[config.mk]
export PLATFORM = ihp-sg13g2
export DESIGN_NAME = wgt_buf_loader_flat
export DESIGN_NICKNAME = d
export VERILOG_FILES = /design/src/rtl/wgt_buf_loader_if.sv /design/src/rtl/wgt_buf_loader.sv /design/src/flat_wrapper.sv
export SDC_FILE = /design/constraint.sdc
export NUM_CORES = 1
export LEC_CHECK = 0
export BUFFER_PORTS_ARGS = -buffer_cell sg13g2_buf_2
export CAP_MARGIN = 40
export CORE_ASPECT_RATIO = 2
export CORE_MARGIN = 25
export CORE_UTILIZATION = 60
export CTS_CLUSTER_DIAMETER = 40
export DETAILED_ROUTE_END_ITERATION = 8
export GPL_TIMING_DRIVEN = 0
export PLACE_DENSITY = 0.82
export SETUP_SLACK_MARGIN = 0.1
export SLEW_MARGIN = 20
export SYNTH_ARGS = -nofsm -noshare
export SYNTH_HDL_FRONTEND = slang
export SYNTH_SLANG_ARGS = --single-unit
[constraint.sdc]
create_clock -name clock -period 7 [get_ports clock]
set_clock_uncertainty 0.1 [all_clocks]
set_input_delay 1.4 -clock clock [delete_from_list [all_inputs] [get_ports clock]]
set_output_delay 1.4 -clock clock [all_outputs]
set_load 0.05 [all_outputs]
[src/rtl/wgt_buf_loader_if.sv]
// Weight stream input and weight-buffer write port of the loader.
// slave is the loader's view; master is the DMA/buffer side.
interface wgt_buf_loader_if #(parameter int DATA_WID = 16);
  logic                s_valid;
  logic [DATA_WID-1:0] s_data;
  logic                s_ready;
  logic                buf_wr_en;
  logic [7:0]          buf_wr_addr;
  logic [DATA_WID-1:0] buf_wr_data;

  modport master (output s_valid, s_data,
                  input  s_ready, buf_wr_en, buf_wr_addr, buf_wr_data);
  modport slave  (input  s_valid, s_data,
                  output s_ready, buf_wr_en, buf_wr_addr, buf_wr_data);
endinterface

[src/rtl/wgt_buf_loader.sv]
// Loads one kernel set from the weight stream into one half of the
// ping-pong weight buffer, alternating halves and honouring release pulses.
//
// state     | meaning
// IDLE      | waiting for load_start
// CHECK     | validate kernel_size / word total, pick base address
// WAIT_HALF | target half still held by img2col
// LOAD      | accepting stream words, one buffer write per handshake
// DONE      | mark half full, report it, flip write pointer
module wgt_buf_loader #(
  parameter int         DATA_WID   = 16,
  parameter logic [7:0] HALF_BASE1 = 8'h80
) (
  input  logic       clock,
  input  logic       rst_n,
  input  logic       load_start,
  input  logic [6:0] chn_num,
  input  logic [3:0] kernel_size,
  input  logic [1:0] half_release,
  output logic [1:0] half_full,
  output logic       load_done,
  output logic       load_half,
  output logic       busy,
  output logic       err_cfg,
  wgt_buf_loader_if.slave bus
);

  typedef enum logic [2:0] {IDLE, CHECK, WAIT_HALF, LOAD, DONE} state_t;

  state_t      state, state_nxt;
  logic [6:0]  chn_r;
  logic [3:0]  ks_r;
  logic [6:0]  total_m1;
  logic [7:0]  base;
  logic [6:0]  cnt;
  logic        wr_ptr;
  logic [13:0] total;
  logic        ks_ok;
  logic        cfg_bad;
  logic        ld_hs;
  logic [1:0]  set_mask;

  // 14 bits holds the worst case 128 * 121 without wrapping
  always_comb begin
    total = (14'(chn_r) + 14'd1) * 14'(ks_r) * 14'(ks_r);
    case (ks_r)
      4'd1, 4'd3, 4'd5, 4'd7, 4'd9, 4'd11: ks_ok = 1'b1;
      default:                             ks_ok = 1'b0;
    endcase
    cfg_bad = !ks_ok || (total > 14'd128);
  end

  assign bus.s_ready = (state == LOAD);
  assign ld_hs       = (state == LOAD) && bus.s_valid;
  assign set_mask    = (state == DONE) ? (wr_ptr ? 2'b10 : 2'b01) : 2'b00;

  always_ff @(posedge clock or negedge rst_n) begin
    if (!rst_n) state <= IDLE;
    else        state <= state_nxt;
  end

  always_comb begin
    state_nxt = state;
    load_done = 1'b0;
    err_cfg   = 1'b0;
    busy      = (state != IDLE);
    case (state)
      IDLE:      if (load_start) state_nxt = CHECK;
      CHECK: begin
        if (cfg_bad) begin
          err_cfg   = 1'b1;
          state_nxt = IDLE;
        end else begin
          state_nxt = WAIT_HALF;
        end
      end
      WAIT_HALF: if (!half_full[wr_ptr]) state_nxt = LOAD;
      LOAD:      if (bus.s_valid && (cnt == total_m1)) state_nxt = DONE;
      DONE: begin
        load_done = 1'b1;
        state_nxt = IDLE;
      end
      default:   state_nxt = IDLE;
    endcase
  end

  always_ff @(posedge clock or negedge rst_n) begin
    if (!rst_n) begin
      chn_r           <= '0;
      ks_r            <= '0;
      total_m1        <= '0;
      base            <= '0;
      cnt             <= '0;
      wr_ptr          <= 1'b0;
      load_half       <= 1'b0;
      half_full       <= 2'b00;
      bus.buf_wr_en   <= 1'b0;
      bus.buf_wr_addr <= '0;
      bus.buf_wr_data <= {DATA_WID{1'b0}};
    end else begin
      if ((state == IDLE) && load_start) begin
        chn_r <= chn_num;
        ks_r  <= kernel_size;
      end
      if ((state == CHECK) && !cfg_bad) begin
        total_m1 <= 7'(total - 14'd1);
        base     <= wr_ptr ? HALF_BASE1 : 8'h00;
        cnt      <= '0;
      end
      bus.buf_wr_en <= ld_hs;
      if (ld_hs) begin
        bus.buf_wr_addr <= base + {1'b0, cnt};
        bus.buf_wr_data <= bus.s_data;
        cnt             <= cnt + 7'd1;
      end
      if (state == DONE) begin
        load_half <= wr_ptr;
        wr_ptr    <= ~wr_ptr;
      end
      // a DONE set beats a release of the same half in the same cycle
      half_full <= set_mask | (half_full & ~half_release);
    end
  end

endmodule

[src/flat_wrapper.sv]
// flat-port wrapper written by rule: the top's interface ports become plain ports
module wgt_buf_loader_flat 
#(
  parameter int         DATA_WID   = 16,
  parameter logic [7:0] HALF_BASE1 = 8'h80
)
  (clock, rst_n, load_start, chn_num, kernel_size, half_release, half_full, load_done, load_half, busy, err_cfg, bus_s_valid, bus_s_data, bus_s_ready, bus_buf_wr_en, bus_buf_wr_addr, bus_buf_wr_data);
  wgt_buf_loader_if #(.DATA_WID(DATA_WID)) bus_i ();
  input  logic clock;
  input  logic rst_n;
  input  logic load_start;
  input  logic [6:0] chn_num;
  input  logic [3:0] kernel_size;
  input  logic [1:0] half_release;
  output logic [1:0] half_full;
  output logic load_done;
  output logic load_half;
  output logic busy;
  output logic err_cfg;
  input wire logic [$bits(bus_i.s_valid)-1:0] bus_s_valid;
  input wire logic [$bits(bus_i.s_data)-1:0] bus_s_data;
  output wire logic [$bits(bus_i.s_ready)-1:0] bus_s_ready;
  output wire logic [$bits(bus_i.buf_wr_en)-1:0] bus_buf_wr_en;
  output wire logic [$bits(bus_i.buf_wr_addr)-1:0] bus_buf_wr_addr;
  output wire logic [$bits(bus_i.buf_wr_data)-1:0] bus_buf_wr_data;
  assign bus_i.s_valid = bus_s_valid;
  assign bus_i.s_data = bus_s_data;
  assign bus_s_ready = bus_i.s_ready;
  assign bus_buf_wr_en = bus_i.buf_wr_en;
  assign bus_buf_wr_addr = bus_i.buf_wr_addr;
  assign bus_buf_wr_data = bus_i.buf_wr_data;
  wgt_buf_loader #(.DATA_WID(DATA_WID), .HALF_BASE1(HALF_BASE1)) u_core (.clock(clock), .rst_n(rst_n), .load_start(load_start), .chn_num(chn_num), .kernel_size(kernel_size), .half_release(half_release), .half_full(half_full), .load_done(load_done), .load_half(load_half), .busy(busy), .err_cfg(err_cfg), .bus(bus_i));
endmodule
## Word-level counts from Yosys, hierarchy flattened

Index checks and enable logic that the tools add are counted.

| storage, ports and cells | value |
|---|---|
| register bits after elaboration | 65 |
| bits of input ports | 33 |
| output and inout bits | 32 |
| logic and storage cells | 66 |

| cells by class | value |
|---|---|
| $add $sub $neg | 4 |
| $mul | 2 |
| magnitude comparators | 2 |
| equal/unequal tests | 14 |
| muxes and demuxes | 16 |
| bitwise gates (word level) | 4 |
| reductions and logical operators | 12 |

Operators with widths:

| cell | count |
|---|---|
| 14-bit by 4-bit multiplier with 14-bit output | 2 |
| 14-bit by 8-bit greater-than comparator with 1-bit output (second input constant) | 1 |
| 7-bit two-way mux | 2 |
| 3-bit one-hot mux with 4 select lines | 1 |
| 3-bit two-way mux | 3 |
| 7-bit by 1-bit adder with 8-bit output (second input constant) | 1 |
| 8-bit by 7-bit adder with 8-bit output | 1 |
| 4-bit by 3-bit == test with 1-bit output (second input constant) | 2 |
| 4-bit == test (second input constant) | 2 |
| 8-bit two-way mux | 1 |
| 7-bit by 1-bit adder with 7-bit output (second input constant) | 1 |
| 7-bit == test | 1 |
| 7-bit by 1-bit subtractor with 7-bit output (second input constant) | 1 |
| 3-bit by 2-bit == test with 1-bit output (second input constant) | 2 |
| 1-bit two-way mux | 6 |
| 2-bit two-way mux | 3 |
| 6-bit OR reduction | 1 |
| 4-bit by 1-bit == test with 1-bit output (second input constant) | 1 |
| 4-bit by 2-bit == test with 1-bit output (second input constant) | 1 |
| 1-bit logical AND | 4 |
| 2-bit inequality test (second input constant) | 2 |
| 3-bit by 1-bit == test with 1-bit output (second input constant) | 1 |
| 3-bit == test (second input constant) | 1 |
| 3-bit logical NOT | 1 |
| other kinds (11) | 12 |

## Logic depth before layout (Yosys ltp)

Gate-level depths: netlist (run 1).

| logic depth | value |
|---|---|
| word-level depth | 9 |
| gate-level depth with buffers | 28 |
| gate-level depth less buffers | 20 |

## Worst setup path before layout (run 1)

Ideal clock, no wire load.

| timing | value |
|---|---|
| kind | reg-to-output |
| start | reg u_core.chn_r[0] |
| end | out err_cfg |
| arrival time | 3452 ps |
| slack | 2048 ps |
| stages on the path, launching flop included | 24 |
| path buffers | 4 |
| path through | dfrbpq_1 buf_16 buf_2 nor2_2 a21oi_1 a221oi_1 nor2_1 xnor2_1 a21o_1 buf_2 and4_1 a221oi_1 buf_1 a221oi_1 or3_1 nand4_1 a22oi_1 nand4_1 a221oi_1 a221oi_1 a221oi_1 nand3_1 or4_1 and2_1 |

| between the ends | value |
|---|---|
| cells in the longest elaborated chain, start to end | 7 |

Ends and longest elaborated chain:

| what | line | text |
|---|---|---|
| start, declared | wgt_buf_loader.sv:31 | `logic [6:0] chn_r;` |
| start signal, assigned | wgt_buf_loader.sv:102 | `chn_r <= chn_num;` |
| 7-bit by 1-bit adder with 8-bit output | wgt_buf_loader.sv:45 | `total = (14'(chn_r) + 14'd1) * 14'(ks_r) * 14'(ks_r);` |
| 14-bit by 4-bit multiplier with 14-bit output (2 in a row) | wgt_buf_loader.sv:45 |  |
| 14-bit by 8-bit greater-than comparator with 1-bit output | wgt_buf_loader.sv:50 | `cfg_bad = !ks_ok \|\| (total > 14'd128);` |
| 1-bit logical OR | wgt_buf_loader.sv:50 |  |
| 1-bit two-way mux | wgt_buf_loader.sv:70 | `if (cfg_bad) begin` |
| 1-bit two-way mux | wgt_buf_loader.sv:67 | `case (state)` |
| end, declared | flat_wrapper.sv:19 | `output logic err_cfg;` |

Every way passes these cells.

## Worst setup path in the final report (run 1)

| timing | value |
|---|---|
| start | reg u_core.chn_r[2] |
| end | out err_cfg |

The elaborated chain is that of the path after synthesis.

==> results of run 1 <==
-- kinds of logic (layout without fill, tap and decap cells) --
kind of cell	Yosys count	in the layout
AOI/OAI and AO/OA	198	198
xor gates and xnor gates	85	85
buffers and inverters	108	252
DFF	58	58
muxes	62	62
and+or+nand+nor	383	383
-- worst min-delay path by stage --
stage / endpoint / start / slack (ns) / depth (start not counted)
after global routing: u_core.bus.buf_wr_addr[3]$_DFFE_PN0P_ / u_core.bus.buf_wr_addr[3]$_DFFE_PN0P_ / 0.21 / 2
final: u_core.bus.buf_wr_addr[3]$_DFFE_PN0P_ / u_core.bus.buf_wr_addr[3]$_DFFE_PN0P_ / 0.19 / 2
after global placement: u_core.bus.buf_wr_addr[3]$_DFFE_PN0P_ / u_core.bus.buf_wr_addr[3]$_DFFE_PN0P_ / 0.18 / 2
after floorplan: u_core.total_m1[1]$_DFFE_PN0P_ / u_core.total_m1[1]$_DFFE_PN0P_ / 0.18 / 2
after CTS: u_core.bus.buf_wr_addr[3]$_DFFE_PN0P_ / u_core.bus.buf_wr_addr[3]$_DFFE_PN0P_ / 0.19 / 2
after detailed placement: u_core.bus.buf_wr_addr[3]$_DFFE_PN0P_ / u_core.bus.buf_wr_addr[3]$_DFFE_PN0P_ / 0.18 / 2
-- tightest hold or removal path, stage by stage, from the launching register on --
cell	delay (ns)
dfrbpq_1	0.18
nand2_1	0.04
o21ai_1	0.04
-- cell usage in the layout, fill, tap and decap left out, types with 7 or more instances in the layout --
master	n
buf_4	7
nand2b_1	24
nand3b_1	7
inv_1	31
xnor2_1	60
a22oi_1	15
nor2_1	58
nand4_1	10
a221oi_1	32
nand2_1	90
buf_16	17
a21oi_1	51
mux2_1	61
nor3_1	33
buf_2	84
dfrbpq_1	58
buf_1	110
nor2b_1	20
a21o_1	31
xor2_1	25
and4_1	7
o21ai_1	68
nor4_1	14
and2_1	36
nand3_1	39
and3_1	17
or2_1	14
-- area by class of cell --
class	count	area [sq um]
multi-input cells	728	7950
fillers	948	5420
flip-flops and latches	58	2840
repair buffers	121	994
plain buffers	83	760
clock buffers	17	749
inverters	25	136
clock inverters	6	32.7
-- state kept, by name, summed over array words and instances (netlist names) --
name                    cells
u_core.chn_r                7
u_core.bus.buf_wr_en        1
u_core.bus.buf_wr_data     16
u_core.bus.buf_wr_addr      8
u_core.half_full            2
u_core.state                3
u_core.ks_r                 4
u_core.cnt                  7
u_core.load_half            1
u_core.base                 1
u_core.total_m1             7
u_core.wr_ptr               1
-- per-stage QoR --
step | util [%] | setup slack, ns | instances | instance area (sq um)
after CTS | 71.3 | 0.511 | 1038 | 13500
after detailed placement | 67.2 | 0.835 | 1015 | 12700
after global placement | 65.0 | 1.30 | 958 | 12300
after floorplan | - | 2.05 | 894 | 11700
final | 71.3 | 0.462 | 1038 | 13500
after global routing | 71.3 | 0.111 | 1038 | 13500
-- metal layers --
layer	up-vias	part of all wire, %	track usage [%]
Metal2	3254	51	31.5
Metal5	-	0	0
Metal4	0	16	2.48
Metal1	3462	-	-
Metal3	521	32	11.9
-- Yosys cell counts, types with 31 or more instances --
master    instances
a21o_1           31
a21oi_1          51
a221oi_1         32
and2_1           36
buf_1            53
dfrbpq_1         58
mux2_1           61
nand2_1          90
nand3_1          39
nor2_1           58
nor3_1           33
o21ai_1          68
xnor2_1          60
==> impl_metrics.py, run 1 <==
metrics = {
    "clock_network": {
        "cts_resized": 0,
        "cts_buffers": 17,
        "cts_setup_buffers": 0,
        "clk_path_buf_depth": 2,
        "clk_latency_ns": 0.29,
        "cts_hold_buf": 0,
        "cts_tree": "built",
        "cts-htree-levels": 4,
        "root_buffer": "buf_8",
        "clkTransAtPathRegs_ns": 0.03,
        "clock_sinks": 58,
    },
    "die": {
        "initial_core_util_pct": 61.9,
        "die_h_microns": 247,
        "die_x_microns": 149,
        "taps": 0,
        "coreArea_sq_mm": 0.0189,
        "core.rowCount": 51,
        "dieArea_sq_mm": 0.0368,
        "io_pins": 65,
    },
    "timing": {
        "grt_setup_unrepaired": "false",
        "setup_violations": 0,
        "hold_viol": 0,
        "fin_crit_sh_pct": 93.4,
        "setup-tns-final_ns": 0,
        "timing.hold.ws_ns": 0.191,
        "fmax_mhz": 153,
        "slew_violations": 0,
        "period_needed_ns": 6.54,
        "drv_fanout": 1,
        "worst_pin_slew_ns": 0.497,
        "slew_headroom_pct": 80.2,
    },
    "placed_design": {
        "routabilityCongestion": 0.548,
        "hpwl_microns": 23500,
        "port_buffers": 64,
    },
    "routing": {
        "ant_nets": 0,
        "drtIter0Drc": 623,
        "wl_metal3_microns": 9450,
        "via_count": 7237,
        "wl_metal4_microns": 4670,
        "wire_per_inst_microns": 28.1,
        "first_pass_iters": 5,
        "drt-total-wl_microns": 29100,
        "drc": 0,
        "vias_per_cell": 6.97,
        "wl_metal2_microns": 15000,
    },
    "critical_path": {
        "crit_path_end_kind": "primary output",
        "regToRegSetupSlack_ns": 1.70,
        "r2r_cells": 27,
        "startpoint_type": "flip-flop",
        "crit_buf_inv": 7,
        "critical_path_class": "flip-flop to primary output",
        "r2r_end": "u_core.base[7]$_DFFE_PN0P_",
        "worstReg2RegStart": "u_core.chn_r[2]$_DFFE_PN0P_",
        "startpoint": "u_core.chn_r[2]$_DFFE_PN0P_",
        "crit_path_top_delay_cell": "xnor2_1",
        "path_max_fanout": 8,
        "worst_path_most_repeated_cell": "a221oi_1",
        "required_ns": 5.50,
        "cp.arrival_ns": 5.04,
        "max_stage_delay_ns": 0.32,
        "cp-endpoint": "err_cfg",
        "path_delay_family": "simple AND/OR/NAND/NOR gates",
        "cp.depth": 26,
    },
    "synthesis": {
        "synth_cells": 894,
        "seq_area_frac_synth_pct": 24.3,
        "syn_nets": 927,
        "yosysWarnings": 1,
        "synth_simple_gate_area_share_pct": 29.5,
        "synth_top_flop_cell": "dfrbpq_1",
        "synth-seq-cells": 58,
        "avgSynthCellArea_sq_um": 13.1,
        "synth_xor_area_share_pct": 10.6,
        "ys_types": 36,
        "muxShareOfSynthArea_pct": 9.80,
        "yosys-top-cells-area": "dfrbpq_1 24%, mux2_1 9.5%, xnor2_1 7.5%, nand2_1 5.6%, o21ai_1 5.3%",
        "synth_comb_area_leader": "simple AND/OR/NAND/NOR gates",
        "synth_compound_area_share_pct": 18.1,
        "syn_area_sq_mm": 0.0117,
        "synth_top_cell_by_area": "dfrbpq_1",
        "synth_top_area_share_pct": 24.3,
    },
    "flow_run": {
        "drv_cap": 0,
    },
    "global_routing": {
        "grt_max_degree": 17,
        "antenna_found_initial": 0,
        "grt_pass1_wl_microns": 44500,
        "overflow": 0,
        "grt_usage_pct": 10.8,
        "grt_pass1_vias": 6388,
    },
    "final_layout": {
        "area_growth_pct": 15.2,
        "drive_above_1_share_pct": 11.4,
        "diodes": 0,
        "fin_nets": 1067,
    },
    "hold_path": {
        "hold_class": "flip-flop to flip-flop",
    },
    "run_status": {
        "status": "complete, but fails checks",
        "violations": "max-fanout violations",
    },
}
Power of run 1 is not shown: default switching activity piles up to over one toggle a cycle in this logic, so the estimate is an artifact.
==> run 2: changes to the inputs <==
--- a/config.mk
+++ b/config.mk
@@ -5,15 +5,15 @@
 export SDC_FILE = /design/constraint.sdc
 export NUM_CORES = 1
 export LEC_CHECK = 0
-export BUFFER_PORTS_ARGS = -buffer_cell sg13g2_buf_2
 export CAP_MARGIN = 40
 export CORE_ASPECT_RATIO = 2
 export CORE_MARGIN = 25
 export CORE_UTILIZATION = 60
 export CTS_CLUSTER_DIAMETER = 40
+export CTS_CLUSTER_SIZE = 4
 export DETAILED_ROUTE_END_ITERATION = 8
-export GPL_TIMING_DRIVEN = 0
-export PLACE_DENSITY = 0.82
+export DONT_BUFFER_PORTS = 1
+export PLACE_DENSITY = 0.79
 export SETUP_SLACK_MARGIN = 0.1
 export SLEW_MARGIN = 20
 export SYNTH_ARGS = -nofsm -noshare
==> impl_metrics.py, run 2 (synthesis gave the netlist of run 1 again) <==
metrics = {
    "routing": {
        "vias_per_cell": 7.44,
        "first_pass_iters": 5,
        "wire_per_inst_microns": 28.1,
        "via_count": 6621,
        "drc": 0,
        "drtIter0Drc": 669,
        "ant_nets": 0,
        "drt-total-wl_microns": 25000,
    },
    "clock_network": {
        "clock_sinks": 58,
        "cts-htree-levels": 4,
        "cts_setup_buffers": 0,
        "clk_path_buf_depth": 2,
        "cts_tree": "built",
        "cts_hold_buf": 0,
        "cts_buffers": 17,
        "root_buffer": "buf_8",
        "clk_latency_ns": 0.30,
        "clkTransAtPathRegs_ns": 0.03,
        "cts_resized": 0,
    },
    "final_layout": {
        "fin_nets": 919,
        "area_growth_pct": 3.66,
        "reg_top3": "u_core.bus.buf_wr_data (16), u_core.bus.buf_wr_addr (8)",
        "drive_above_1_share_pct": 2.70,
        "final_cell_mix": "90 x nand2_1, 68 x o21ai_1, 61 x mux2_1",
        "final_common_cell": "nand2_1",
        "largest_reg_flops": 16,
        "diodes": 0,
        "regMostFlops": "u_core.bus.buf_wr_data",
        "fillers": 1004,
    },
    "timing": {
        "worst_pin_slew_ns": 1.13,
        "slew_violations": 0,
        "slew_headroom_pct": 54.9,
        "hold_viol": 0,
        "drv_fanout": 1,
        "setup-tns-final_ns": 0,
        "period_needed_ns": 6.26,
        "setup_violations": 0,
        "fin_crit_sh_pct": 89.4,
        "grt_setup_unrepaired": "false",
        "fmax_mhz": 160,
    },
    "hold_path": {
        "hold_path_depth": 2,
        "hold-path-endpoint": "u_core.total_m1[1]$_DFFE_PN0P_",
        "hold_start": "u_core.total_m1[1]$_DFFE_PN0P_",
        "hold_class": "flip-flop to flip-flop",
    },
    "die": {
        "io_pins": 65,
        "coreArea_sq_mm": 0.0189,
        "initial_core_util_pct": 61.9,
        "die_h_microns": 247,
        "core.rowCount": 51,
        "dieArea_sq_mm": 0.0368,
        "taps": 0,
        "die_x_microns": 149,
    },
    "global_routing": {
        "overflow": 0,
        "grt_usage_pct": 9.27,
        "grt_pass1_wl_microns": 39200,
        "grt_util_metal4_pct": 1.73,
        "use_metal2_pct": 26.5,
        "busiest_layer": "Metal2",
        "grt_max_degree": 59,
        "grt_pass1_vias": 5909,
        "antenna_found_initial": 0,
        "grtUsagemetal3_pct": 10.8,
    },
    "critical_path": {
        "cp.arrival_ns": 4.76,
        "crit_path_end_kind": "primary output",
        "startpoint_type": "flip-flop",
        "path_max_fanout": 8,
        "required_ns": 5.50,
        "r2r_cells": 23,
        "worstReg2RegStart": "u_core.chn_r[2]$_DFFE_PN0P_",
        "regToRegSetupSlack_ns": 1.91,
        "r2r_end": "u_core.base[7]$_DFFE_PN0P_",
        "critical_path_class": "flip-flop to primary output",
    },
    "flow_run": {
        "drv_cap": 0,
    },
    "placed_design": {
        "routabilityCongestion": 0.545,
        "hpwl_microns": 20000,
        "port_buffers": 0,
    },
    "run_status": {
        "violations": "max-fanout violations",
        "status": "complete, but fails checks",
    },
}
==> run 2: layout make-up <==
cell class	instances	area (sq um)	area share (%)
inverters	25	136	1.12
multi-input cells	728	7950	65.6
clock inverters	6	32.7	0.270
repair buffers	56	406	3.36
clock buffers	17	749	6.19
flip-flops and latches	58	2840	23.5
==> run 2: worst max-delay path: stages, from the launching register on <==
cell and delay, ns:
dfrbpq_1 0.24, buf_1 0.20, nand4_1 0.25, buf_1 0.20, nor3_2 0.20, mux2_1 0.24
nand3_1 0.07, nor2b_1 0.12, xnor2_1 0.24, a221oi_1 0.17, or4_1 0.32, o21ai_1 0.23
buf_1 0.16, a21oi_1 0.18, nand2_1 0.14, xor2_1 0.14, xnor2_1 0.19, nand2_1 0.13
a221oi_1 0.31, nand3b_1 0.15, nand3_1 0.13, or4_1 0.24, and2_1 0.20
==> run 2: metal layers <==
layer   share of wire, %  wire length, microns  vias to the layer above
Metal5             0.032                     8                        -
Metal4                12                  3110                        4
Metal3                35                  8710                      465
Metal2                53                 13200                     2987
Metal1                 -                     -                     3165
==> run 2: worst max path at each step <==
stage | from | endpoint | slack [ns] | cells after the start
after floorplan | u_core.chn_r[0]$_DFFE_PN0P_ | err_cfg | 2.05 | 23
after global placement | u_core.chn_r[2]$_DFFE_PN0P_ | err_cfg | 1.26 | 22
after detailed placement | u_core.ks_r[3]$_DFFE_PN0P_ | err_cfg | 1.13 | 22
after CTS | u_core.ks_r[3]$_DFFE_PN0P_ | err_cfg | 0.81 | 22
after global routing | u_core.ks_r[3]$_DFFE_PN0P_ | err_cfg | 0.26 | 22
final | u_core.chn_r[2]$_DFFE_PN0P_ | err_cfg | 0.74 | 22
==> run 2: per-stage QoR <==
step                      cell area (sq um)  worst slack [ns]  cells  utilization [%]  hold slack (ns)
after global placement                11300              1.26    867             60.0            0.210
after detailed placement              11300              1.13    867             60.0            0.208
final                                 12100             0.740    890             64.2            0.218
after global routing                  12100             0.257    890             64.2            0.231
after CTS                             12100             0.807    890             64.2            0.218
after floorplan                       11700              2.05    894                -            0.184
Power of run 2 is left out for the same reason.
